`config.mk`:
```
export PLATFORM = ihp-sg13g2
export DESIGN_NAME = rst_seq_flat
export DESIGN_NICKNAME = d
export VERILOG_FILES = /design/src/rtl/rst_seq_pkg.sv /design/src/rtl/rst_seq_if.sv /design/src/rtl/rst_seq_tmr.sv /design/src/rtl/rst_seq.sv /design/src/flat_wrapper.sv
export SDC_FILE = /design/constraint.sdc
export NUM_CORES = 1
export LEC_CHECK = 0
export BUFFER_PORTS_ARGS = -buffer_cell sg13g2_buf_2
export CAP_MARGIN = 20
export CELL_PAD_IN_SITES_DETAIL_PLACEMENT = 1
export CELL_PAD_IN_SITES_GLOBAL_PLACEMENT = 2
export CORE_MARGIN = 22
export CORE_UTILIZATION = 37
export CTS_CLUSTER_SIZE = 4
export DETAILED_ROUTE_END_ITERATION = 6
export PLACE_DENSITY_LB_ADDON = 0.1
export SLEW_MARGIN = 20
export SYNTH_ARGS = -nofsm -noshare
export SYNTH_HDL_FRONTEND = slang
export SYNTH_SLANG_ARGS = --single-unit
```
`constraint.sdc`:
```
create_clock -name clk_i -period 1.19 [get_ports clk_i]
set_input_delay 0.119 -clock clk_i [delete_from_list [all_inputs] [get_ports clk_i]]
set_output_delay 0.119 -clock clk_i [all_outputs]
set_load 0.02 [all_outputs]
```
`src/rtl/rst_seq_pkg.sv`:
```
// rst_seq_pkg: shared types and constants for the reset sequencer.
//   state_t  - sequencer states (RESET, ASSERT, RELEASE, RUN)
//   cause_t  - last reset cause reported on cause_o (POR, SW, WDT)
//   CAUSE_W  - width of the cause field
//   max_int  - elaboration-time helper used to size the hold/gap counter
package rst_seq_pkg;

  localparam int CAUSE_W = 2;

  typedef enum logic [1:0] {
    ST_RESET,
    ST_ASSERT,
    ST_RELEASE,
    ST_RUN
  } state_t;

  typedef enum logic [CAUSE_W-1:0] {
    CAUSE_POR = 2'd0,
    CAUSE_SW  = 2'd1,
    CAUSE_WDT = 2'd2
  } cause_t;

  function automatic int max_int(input int a, input int b);
    return (a > b) ? a : b;
  endfunction

endpackage

```
`src/rtl/rst_seq_if.sv`:
```
// rst_seq_if: request/status bundle between the reset sequencer and its clients.
//   sw_req_i  - software reset request (single-cycle pulse)
//   wdt_req_i - watchdog reset request (level or pulse)
//   rst_n_o   - active-low per-domain resets, bit k released k-th
//   busy_o    - high while the sequencer is not in RUN
//   cause_o   - last reset cause
// With RST_SEQ_ACK_EN defined it also carries:
//   rst_ack_i - per-domain "out of reset" acknowledge (already synchronized)
//   err_o     - sticky acknowledge-timeout flag
// Modports: master = the requesting/observing side, slave = rst_seq itself.
interface rst_seq_if #(
  parameter int DOMAINS = 3
);
  import rst_seq_pkg::*;

  logic               sw_req_i;
  logic               wdt_req_i;
  logic [DOMAINS-1:0] rst_n_o;
  logic               busy_o;
  cause_t             cause_o;
`ifdef RST_SEQ_ACK_EN
  logic [DOMAINS-1:0] rst_ack_i;
  logic               err_o;

  modport master (output sw_req_i, wdt_req_i, rst_ack_i,
                  input  rst_n_o, busy_o, cause_o, err_o);
  modport slave  (input  sw_req_i, wdt_req_i, rst_ack_i,
                  output rst_n_o, busy_o, cause_o, err_o);
`else
  modport master (output sw_req_i, wdt_req_i,
                  input  rst_n_o, busy_o, cause_o);
  modport slave  (input  sw_req_i, wdt_req_i,
                  output rst_n_o, busy_o, cause_o);
`endif

endinterface

```
`src/rtl/rst_seq_tmr.sv`:
```
// rst_seq_tmr: loadable down-counter with a zero flag.
//   clk_i, rst_i - clock and asynchronous active-high reset (count clears to 0)
//   load         - load 'value' into the counter (wins over en)
//   value        - load value
//   en           - decrement by one per edge; the count holds at zero
//   zero         - count is zero
module rst_seq_tmr #(
  parameter int W = 4
) (
  input  logic         clk_i,
  input  logic         rst_i,
  input  logic         load,
  input  logic [W-1:0] value,
  input  logic         en,
  output logic         zero
);

  logic [W-1:0] count;

  // NOTE: state registers use non-blocking (<=) so every flop samples the
  // pre-edge values; blocking here would create order-dependent races.
  always_ff @(posedge clk_i or posedge rst_i) begin
    if (rst_i) begin
      count <= '0;
    end else if (load) begin
      count <= value;
    end else if (en && (count != '0)) begin
      count <= count - W'(1);
    end
  end

  assign zero = (count == '0);

endmodule

```
`src/rtl/rst_seq.sv`:
```
// rst_seq: ordered reset sequencer for DOMAINS downstream reset domains.
// All rst_n_o bits assert together on any reset cause (power-on rst_i, software
// request, watchdog request), stay asserted HOLD_CYC cycles, then release one
// domain per GAP_CYC cycles in index order; RUN follows GAP_CYC cycles after
// the last release. All outputs are registered.
//   clk_i  - free-running clock
//   rst_i  - asynchronous active-high power-on reset
//   bus    - rst_seq_if.slave (requests in; rst_n_o, busy_o, cause_o out)
// Optional feature macro RST_SEQ_ACK_EN: each release step additionally waits
// for rst_ack_i of the previously released domain, giving up after
// ACK_TIMEOUT extra cycles and raising the sticky err_o.
module rst_seq
  import rst_seq_pkg::*;
#(
  parameter int DOMAINS  = 3,
  parameter int HOLD_CYC = 16,
  parameter int GAP_CYC  = 4
`ifdef RST_SEQ_ACK_EN
  , parameter int ACK_TIMEOUT = 64
`endif
) (
  input logic     clk_i,
  input logic     rst_i,
  rst_seq_if.slave bus
);

  localparam int CNT_W = $clog2(max_int(HOLD_CYC, GAP_CYC) + 1);
  localparam int IDX_W = $clog2(DOMAINS + 1);
  localparam logic [CNT_W-1:0]   HOLD_LD  = CNT_W'(HOLD_CYC - 1);
  localparam logic [CNT_W-1:0]   GAP_LD   = CNT_W'(GAP_CYC - 1);
  localparam logic [IDX_W-1:0]   LAST_IDX = IDX_W'(DOMAINS);
  localparam logic [DOMAINS-1:0] BIT0     = DOMAINS'(1);

  state_t             state;
  cause_t             cause;
  logic [DOMAINS-1:0] rst_n;
  logic               busy;
  logic [IDX_W-1:0]   idx;   // number of domains already released

  logic               cnt_load;
  logic [CNT_W-1:0]   cnt_value;
  logic               cnt_zero;
  logic               wdt_hit;
  logic               sw_hit;
  logic               gap_done;
  logic               advance;

  // The watchdog is honoured everywhere except the one-cycle RESET state;
  // software requests only count in RUN and are otherwise dropped.
  assign wdt_hit  = bus.wdt_req_i && (state != ST_RESET);
  assign sw_hit   = bus.sw_req_i && (state == ST_RUN);
  assign gap_done = (state == ST_RELEASE) && cnt_zero;

`ifdef RST_SEQ_ACK_EN
  localparam int WAIT_W = $clog2(ACK_TIMEOUT + 1);

  logic ack_ok;
  logic waiting;
  logic wait_zero;
  logic timeout;
  logic err;

  // Acknowledge of the most recently released domain, bit idx-1.
  assign ack_ok  = |(bus.rst_ack_i & (BIT0 << (idx - IDX_W'(1))));
  assign waiting = gap_done && !ack_ok;
  assign timeout = waiting && wait_zero;
  assign advance = gap_done && (ack_ok || timeout);

  // Kept preloaded with ACK_TIMEOUT while not waiting, so it reaches zero
  // after exactly ACK_TIMEOUT waiting cycles.
  rst_seq_tmr #(.W(WAIT_W)) u_wait_tmr (
    .clk_i (clk_i),
    .rst_i (rst_i),
    .load  (!waiting),
    .value (WAIT_W'(ACK_TIMEOUT)),
    .en    (waiting),
    .zero  (wait_zero)
  );

  assign bus.err_o = err;
`else
  assign advance = gap_done;
`endif

  // NOTE: every signal written here gets a default first, so no path through
  // the block leaves it unassigned and no latch is inferred.
  always_comb begin
    cnt_load  = 1'b0;
    cnt_value = HOLD_LD;
    if ((state == ST_RESET) || wdt_hit || sw_hit) begin
      cnt_load = 1'b1;
    end else if (((state == ST_ASSERT) && cnt_zero) ||
                 (advance && (idx != LAST_IDX))) begin
      cnt_load  = 1'b1;
      cnt_value = GAP_LD;
    end
  end

  rst_seq_tmr #(.W(CNT_W)) u_cnt_tmr (
    .clk_i (clk_i),
    .rst_i (rst_i),
    .load  (cnt_load),
    .value (cnt_value),
    .en    ((state == ST_ASSERT) || (state == ST_RELEASE)),
    .zero  (cnt_zero)
  );

  always_ff @(posedge clk_i or posedge rst_i) begin
    if (rst_i) begin
      state <= ST_RESET;
      rst_n <= '0;
      busy  <= 1'b1;
      cause <= CAUSE_POR;
      idx   <= '0;
`ifdef RST_SEQ_ACK_EN
      err   <= 1'b0;
`endif
    end else begin
`ifdef RST_SEQ_ACK_EN
      err <= err | timeout;
`endif
      if (wdt_hit || sw_hit) begin
        // Watchdog beats a simultaneous software request.
        state <= ST_ASSERT;
        rst_n <= '0;
        busy  <= 1'b1;
        cause <= wdt_hit ? CAUSE_WDT : CAUSE_SW;
        idx   <= '0;
      end else begin
        case (state)
          ST_RESET: state <= ST_ASSERT;
          ST_ASSERT: begin
            if (cnt_zero) begin
              state <= ST_RELEASE;
              rst_n <= BIT0;
              idx   <= IDX_W'(1);
            end
          end
          ST_RELEASE: begin
            if (advance) begin
              if (idx == LAST_IDX) begin
                state <= ST_RUN;
                busy  <= 1'b0;
              end else begin
                rst_n <= rst_n | (BIT0 << idx);
                idx   <= idx + IDX_W'(1);
              end
            end
          end
          default: ;  // ST_RUN: hold until a request arrives
        endcase
      end
    end
  end

  assign bus.rst_n_o = rst_n;
  assign bus.busy_o  = busy;
  assign bus.cause_o = cause;

endmodule

```
`src/flat_wrapper.sv`:
```
// flat-port wrapper written by rule: the top's interface ports become plain ports
module rst_seq_flat import rst_seq_pkg::*;
#(
  parameter int DOMAINS  = 3,
  parameter int HOLD_CYC = 16,
  parameter int GAP_CYC  = 4

)
  (clk_i, rst_i, bus_sw_req_i, bus_wdt_req_i, bus_rst_n_o, bus_busy_o, bus_cause_o);
  rst_seq_if #(.DOMAINS(DOMAINS)) bus_i ();
  input logic clk_i;
  input logic rst_i;
  input wire logic [$bits(bus_i.sw_req_i)-1:0] bus_sw_req_i;
  input wire logic [$bits(bus_i.wdt_req_i)-1:0] bus_wdt_req_i;
  output wire logic [$bits(bus_i.rst_n_o)-1:0] bus_rst_n_o;
  output wire logic [$bits(bus_i.busy_o)-1:0] bus_busy_o;
  output wire logic [$bits(bus_i.cause_o)-1:0] bus_cause_o;
  assign bus_i.sw_req_i = bus_sw_req_i;
  assign bus_i.wdt_req_i = bus_wdt_req_i;
  assign bus_rst_n_o = bus_i.rst_n_o;
  assign bus_busy_o = bus_i.busy_o;
  assign bus_cause_o = bus_i.cause_o;
  rst_seq #(.DOMAINS(DOMAINS), .HOLD_CYC(HOLD_CYC), .GAP_CYC(GAP_CYC)) u_core (.clk_i(clk_i), .rst_i(rst_i), .bus(bus_i));
endmodule
```
==> metrics.md, run 1 <==
| Metric | Value |
|---|---|
| Hpwl dp | `about 2300 um` |
| Largest family of logic cells by synthesized area | `simple AND/OR/NAND/NOR gates` |
| Crit Reg-Reg Startpoint | `u_core.u_cnt_tmr.count[1]` |
| Max-Cap Viols | `0` |
| R2R Path End | `u_core.idx[0]` |
| Net Switching | `0.000152 W` |
| Synth area leader | `dfrbpq_1` |
| Compound-Gate Fraction of Synth Area | `18.0%` |
| Max-fanout violation count | `0` |
| Vias in the first global route | `just over 800` |
| Reg2reg path depth | `5` |
| Comb power frac | `5.4%` |
| Initial cell density of the core | `39.2%` |
| CORE AREA | `3860 um^2` |
| First-pass GRT wire length | `4980 um` |
| Clk slew on worst S/H paths | `~50 ps` |
| Crit Path Max Fanout | `7` |
| Synthesized area | `1520 um^2` |
| Post-route cell area | `1710 um^2` |
| Placement row count | `16` |
| Clock share of power | `21.4%` |
| Post-synthesis cell type count | `24` |
| Final net count | `approximately 130` |
| Yosys warns | `1` |
| Syn_nets | `roughly 100` |
| End of the critical path | `u_core.idx[0]` |
| Worst-Margin Slew | `224 ps` |
| Ports | `10` |
| Layout area overhead | `12.7%` |
| Diodes inserted | `0` |
| Setup CP Type | `register to register` |
| Final Wtd Congestion | `between 0.4 and 0.5` |
| Slowest CP cell | `dfrbpq_1` |
| Register-to-register setup slack | `110 ps` |
| Worst endpoint required time | `1250 ps` |
| Internal power | `0.000773 W` |
| Final WL | `2970 um` |
| Crit. path cell count | `5` |
| CTS Hold Buffers Added | `0` |
| Post-synthesis simple-gate area fraction | `25.6%` |
| Largest net degree at the start of global routing | `9` |
| RSZ-0062 raised after global routing | `no` |
| Wirelength per Cell | `24.2 um` |
| Cts bufs inserted | `5` |
| Layout Skew | `5.39 ps` |
| Final setup fails | `0` |
| Worst-path cell chain | `nor4_2, buf_2, a21o_1, a221oi_1, mux2_1` |
| Period utilization | `90.9%` |
| Crit path DAT | `1140 ps` |
| Startpoint Class | `register` |
| CTS Buffer Depth | `2` |
| Die height | `108 um` |
| Total GRT Usage | `under 10%` |
| Top cell type's share of synthesized area | `48.5%` |
| Relative slew margins | `around 90%` |
| Final setup TNS | `0 ps` |
| H-tree levels | `2` |
| Worst Hold Class | `primary input to register` |
| Top post-synthesis cells by area | `dfrbpq_1, a21oi_1, o21ai_1` |
| Post-synthesis sequential area ratio | `48.5%` |
| Crit path time final | `between 1000 and 1500 ps` |
| Root buf cell | `buf_2` |
| CTS resizes | `0` |
| Slew Viols, Final | `0` |
| Switching share of power | `16.4%` |
| Global route overflow | `0` |
| Tapcell Cnt | `0` |
| Max frequency | `0.924 GHz` |
| CTS tree | `built` |
| Pwr/cell area | `542 nW/um^2` |
| Peak VDD IR | `2330 uV` |
| CP delay by family, top | `compound AO/OA/AOI/OAI gates` |
| Placed inst area | `approximately 1600 um^2` |
| Crit. Startpoint | `u_core.u_cnt_tmr.count[1]` |
| Layout cell share with drive strength beyond 1 | `13.8%` |
| Vias post-DR | `approximately 780` |
| Antenna-violating nets left | `0` |
| I/O Buffers | `9` |
| Pleak | `between 100 and 150 nW` |
| Synthesis-stage register bit count | `15` |
| Die area | `11700 um^2` |
| Status | `finished, final reports clean` |
| DRC | `0` |
| Register share of total power | `73.2%` |
| Crit end category | `register` |
| Crit path largest cell delay | `about 230 ps` |
| Multiplexer share of the synthesized area | `roughly 1.2%` |
| Synth Instances | `98` |
| Hold Fails Final Rpt | `0` |
| CP bufs+invs | `1` |
| Latest clock arrival within the worst-skew pair | `180 ps` |
| Synthesized area per cell | `about 15 um^2` |
| Clock sink count | `15` |
| Detailed Routing Iterations Pass 1 | `4` |
| DRT iter0 DRCs | `44` |
| Die X | `roughly 110 um` |
| Post-synthesis xor/xnor area fraction | `0.958%` |
| Initial antenna violation count | `0` |
| Post-CTS Setup Inserts | `0` |
| Vias per cell | `6.36` |
[state kept, by name (all words and copies together), names as in the netlist]
register	flops
u_core.u_cnt_tmr.count	5
u_core.state	2
u_core.bus.cause_o	2
u_core.bus.busy_o	1
u_core.bus.rst_n_o	3
u_core.idx	2
[cells in the final DEF (no fill, tap or decap)]
| master | instances |
|---|---|
| xnor2_1 | 1 |
| o21ai_1 | 9 |
| or2_1 | 3 |
| a221oi_1 | 3 |
| nand4_1 | 2 |
| nor2_1 | 7 |
| dfrbpq_1 | 15 |
| a21o_1 | 2 |
| or4_1 | 1 |
| a22oi_1 | 2 |
| buf_1 | 11 |
| nand3_1 | 5 |
| mux2_1 | 1 |
| and3_1 | 2 |
| nor4_2 | 1 |
| and2_1 | 2 |
| nor3_1 | 3 |
| nand2_1 | 8 |
| inv_1 | 10 |
| nand2b_1 | 3 |
| nor4_1 | 3 |
| buf_2 | 16 |
| nor2b_1 | 2 |
| a21oi_1 | 11 |
[power groups by stage]
stage	combinational, W	sequential, W	clock (W)
detailed placement	0.0000506	0.000686	0
global placement	0.0000505	0.000686	0
global route	0.0000565	0.000677	0.000225
CTS	0.0000507	0.000677	0.000206
finish	0.0000501	0.000677	0.000198
floorplan	0.0000298	0.000686	0
[synthesized netlist by cell type]
cell      instances
a21o_1            2
a21oi_1          11
a221oi_1          3
a22oi_1           2
and2_1            2
and3_1            2
buf_1             2
buf_8             1
dfrbpq_1         15
inv_1             9
mux2_1            1
nand2_1           8
nand2b_1          3
nand3_1           5
nand4_1           2
nor2_1            7
nor2b_1           2
nor3_1            3
nor4_1            3
nor4_2            1
o21ai_1           9
or2_1             3
or4_1             1
xnor2_1           1
[metal layers]
| layer | track usage (%) | up-vias | wire length (um) |
|---|---|---|---|
| Metal3 | 6.31 | 6 | 1340 |
| Metal4 | 0 | 0 | 19 |
| Metal2 | 10.4 | 367 | 1620 |
| Metal1 | - | 409 | - |
| Metal5 | 0 | - | 0 |
[worst reg2reg max path, stage by stage (launching register included)]
cell,delay (ps)
dfrbpq_1,230
nor4_2,60
buf_2,110
a21o_1,120
a221oi_1,230
mux2_1,210
[cell families after synthesis]
family	Yosys count
and+or+nand+nor	42
AOI/OAI and AO/OA	27
DFF	15
buffers and inverters	12
xor gates and xnor gates	1
muxes	1
[metrics by stage]
step	hold slack (ps)	std cells	total power, W	utilization (%)	setup WS (ps)
after floorplan	191	98	0.000716	-	156
after global placement	281	116	0.000737	42.7	121
after detailed placement	283	116	0.000737	42.7	55.4
after CTS	93.2	122	0.000934	44.0	49.9
after global routing	95.9	123	0.000959	44.2	4.52
final	96.9	123	0.000925	44.2	108
[worst min-delay path by stage]
stage / startpoint / cells past startpoint / slack (ps) / endpoint
global route: bus_wdt_req_i / 2 / 100 / u_core.state[1]
global placement: u_core.bus.rst_n_o[0] / 2 / 280 / u_core.bus.rst_n_o[0]
finish: bus_wdt_req_i / 2 / 100 / u_core.state[1]
detailed placement: u_core.bus.rst_n_o[0] / 2 / 280 / u_core.bus.rst_n_o[0]
floorplan: bus_sw_req_i / 1 / 190 / u_core.bus.cause_o[1]
CTS: bus_wdt_req_i / 2 / 90 / u_core.state[1]
[area by class of cell]
type / count / area [um^2]
fill: 295 / 2150
sequential: 15 / 735
multi-input combinational: 71 / 693
timing repair buffer: 22 / 180
inverter: 9 / 49.0
clock buffer: 5 / 45.4
clock inverter: 1 / 5.44
(Power assumes the default switching activity.)
==> inputs of run 2 (changes only) <==
PLACE_DENSITY = 0.86   (was default)
PLACE_DENSITY_LB_ADDON = default   (was 0.1)
==> run 2 against run 1 <==
Compared with the run above: sequential power is essentially flat; clock skew grew 6.1 ps; final cell count shrank 0.81%; fmax shrank 0.33%; total power grew 0.56%; first-iteration DRC count grew 39%; flip-flop and latch count is the same; global-route usage grew 0.074 points; critical path type unchanged; largest cell class unchanged; largest power group unchanged.
==> metrics.md, run 2 (synthesis gave the netlist of run 1 again) <==
| Metric | Value |
|---|---|
| Fill cells | `284 (-3.7%)` |
| CTS resizes | `0 (unchanged)` |
| Final setup fails | `0 (unchanged)` |
| Relative slew margins | `86.5% (-4.6 points)` |
| Largest net degree at the start of global routing | `9 (unchanged)` |
| CTS tree | `built` |
| Ports | `10 (unchanged)` |
| Die height | `108 um (unchanged)` |
| Commonest non-fill, non-tap cell in the layout | `buf_2` |
| Root buf cell | `buf_2` |
| Commonest non-fill, non-tap cells in the layout | `buf_2, dfrbpq_1, a21oi_1` |
| Max frequency | `0.921 GHz (-0.33%)` |
| DRC | `0 (unchanged)` |
| Clk slew on worst S/H paths | `60 ps (about the same)` |
| Placed insts | `114 (-1.7%)` |
| Startpoint Class | `register` |
| Tapcell Cnt | `0 (unchanged)` |
| Total GRT Usage | `4.11% (+0.074 points)` |
| Die X | `108 um (unchanged)` |
| Period utilization | `91.2% (+0.30 points)` |
| Status | `finished, final reports clean` |
| Diodes inserted | `0 (unchanged)` |
| Pleak | `128 nW (+2.1%)` |
| Cts bufs inserted | `5 (unchanged)` |
| Final net count | `127 (-0.78%)` |
| Final setup TNS | `0 ps (unchanged)` |
| Layout area overhead | `12.2%` |
| H-tree levels | `2 (unchanged)` |
| Pwr Total | `0.000930 W (+0.56%)` |
| Hold Fails Final Rpt | `0 (unchanged)` |
| Routing usage on Metal3 | `6.76% (+0.45 points)` |
| Initial antenna violation count | `0 (unchanged)` |
| Grt peak-use layer | `Metal2` |
| Worst endpoint required time | `1270 ps (+20 ps)` |
| Crit path DAT | `1160 ps (+20 ps)` |
| Final non-filler cell total | `122 (-0.81%)` |
| Layout Skew | `11.5 ps (+6.15 ps)` |
| Clock sink count | `15 (unchanged)` |
| RSZ-0062 raised after global routing | `no` |
| Crit path time final | `1090 ps (+3.62 ps)` |
| CTS Buffer Depth | `2 (unchanged)` |
| Crit end category | `register` |
| Vias post-DR | `770 (-1.5%)` |
| Detailed Routing Iterations Pass 1 | `4 (unchanged)` |
| Setup CP Type | `register to register` |
| Max FFs per register | `5 (unchanged)` |
| Max-fanout violation count | `0 (unchanged)` |
| Pwr/cell area | `547 nW/um^2 (+0.99%)` |
| Slew Viols, Final | `0 (unchanged)` |
| Metal4 track demand over resource | `0% (unchanged)` |
| Worst Hold Class | `primary input to register` |
| Initial cell density of the core | `39.2% (unchanged)` |
| Wirelength per Cell | `25.3 um (+4.8%)` |
| Layout cell share with drive strength beyond 1 | `13.9% (+0.11 points)` |
| GR Util Metal2 | `10.1% (-0.26 points)` |
| Global route overflow | `0 (unchanged)` |
| Vias in the first global route | `803 (-3.1%)` |
| Post-CTS Setup Inserts | `0 (unchanged)` |
| I/O Buffers | `9 (unchanged)` |
| Crit Path Max Fanout | `8 (+1)` |
| First-pass GRT wire length | `4950 um (-0.58%)` |
| Max-Cap Viols | `0 (unchanged)` |
| Final Wtd Congestion | `0.488 (+2.1%)` |
| Vias per cell | `6.31 (-0.73%)` |
| Peak VDD IR | `4150 uV (+78%)` |
| Worst-Margin Slew | `339 ps (+115 ps)` |
| CTS Hold Buffers Added | `0 (unchanged)` |
| Hpwl dp | `2470 um (+5.4%)` |
| Placement row count | `16 (unchanged)` |
| Final WL | `3090 um (+4.0%)` |
| Antenna-violating nets left | `0 (unchanged)` |
| Register bank with the most flops | `u_core.u_cnt_tmr.count` |
| DRT iter0 DRCs | `61 (+39%)` |
| Latest clock arrival within the worst-skew pair | `190 ps (about the same)` |
| CORE AREA | `3860 um^2 (unchanged)` |
| Die area | `11700 um^2 (unchanged)` |
## run 2: path summary, 6_finish.rpt
check	start	cells past startpoint	slack (ps)	to
min	bus_wdt_req_i	2	90	u_core.state[1]
max in group asynchronous	rst_i	3	670	u_core.state[0]
min reg2reg	u_core.bus.rst_n_o[0]	2	290	u_core.bus.rst_n_o[0]
min in group asynchronous	rst_i	2	300	u_core.u_cnt_tmr.count[4]
max	u_core.state[1]	5	100	u_core.u_cnt_tmr.count[3]
max reg2reg	u_core.state[1]	5	100	u_core.u_cnt_tmr.count[3]
## run 2: metal layers
layer / vias to the layer above / wire [um]
Metal5: - / 0
Metal4: 0 / 31
Metal3: 7 / 1380
Metal2: 357 / 1680
Metal1: 406 / -
## run 2: final cells by class
| class | instances | area (um^2) | area share [%] |
|---|---|---|---|
| Clock buffer | 5 | 45.4 | 2.67 |
| Clock inverter | 1 | 5.44 | 0.320 |
| Inverter | 9 | 49.0 | 2.88 |
| Multi-Input combinational cell | 71 | 693 | 40.8 |
| Sequential cell | 15 | 735 | 43.2 |
| Timing Repair Buffer | 21 | 172 | 10.1 |
## run 2: where the power goes
part           switching, W  internal [W]
Sequential        0.0000106      0.000668
Clock              0.000119     0.0000855
Combinational     0.0000288     0.0000179
Total              0.000158      0.000772
## run 2: through the flow
stage               instance area, um^2  utilization [%]  hold slack (ps)  setup WS [ps]
global placement                   1630             42.3              281            148
CTS                                1680             43.6             78.0           32.9
finish                             1700             44.0             85.3            104
floorplan                          1520                -              191            156
global route                       1700             44.0             68.0           18.0
detailed placement                 1630             42.3              286           76.6
## run 2: critical path: stages (launching register included)
cell and delay, ps:
dfrbpq_1 270, buf_1 140, xnor2_1 170, nor4_1 250, nand2_1 100, nand3_1 50
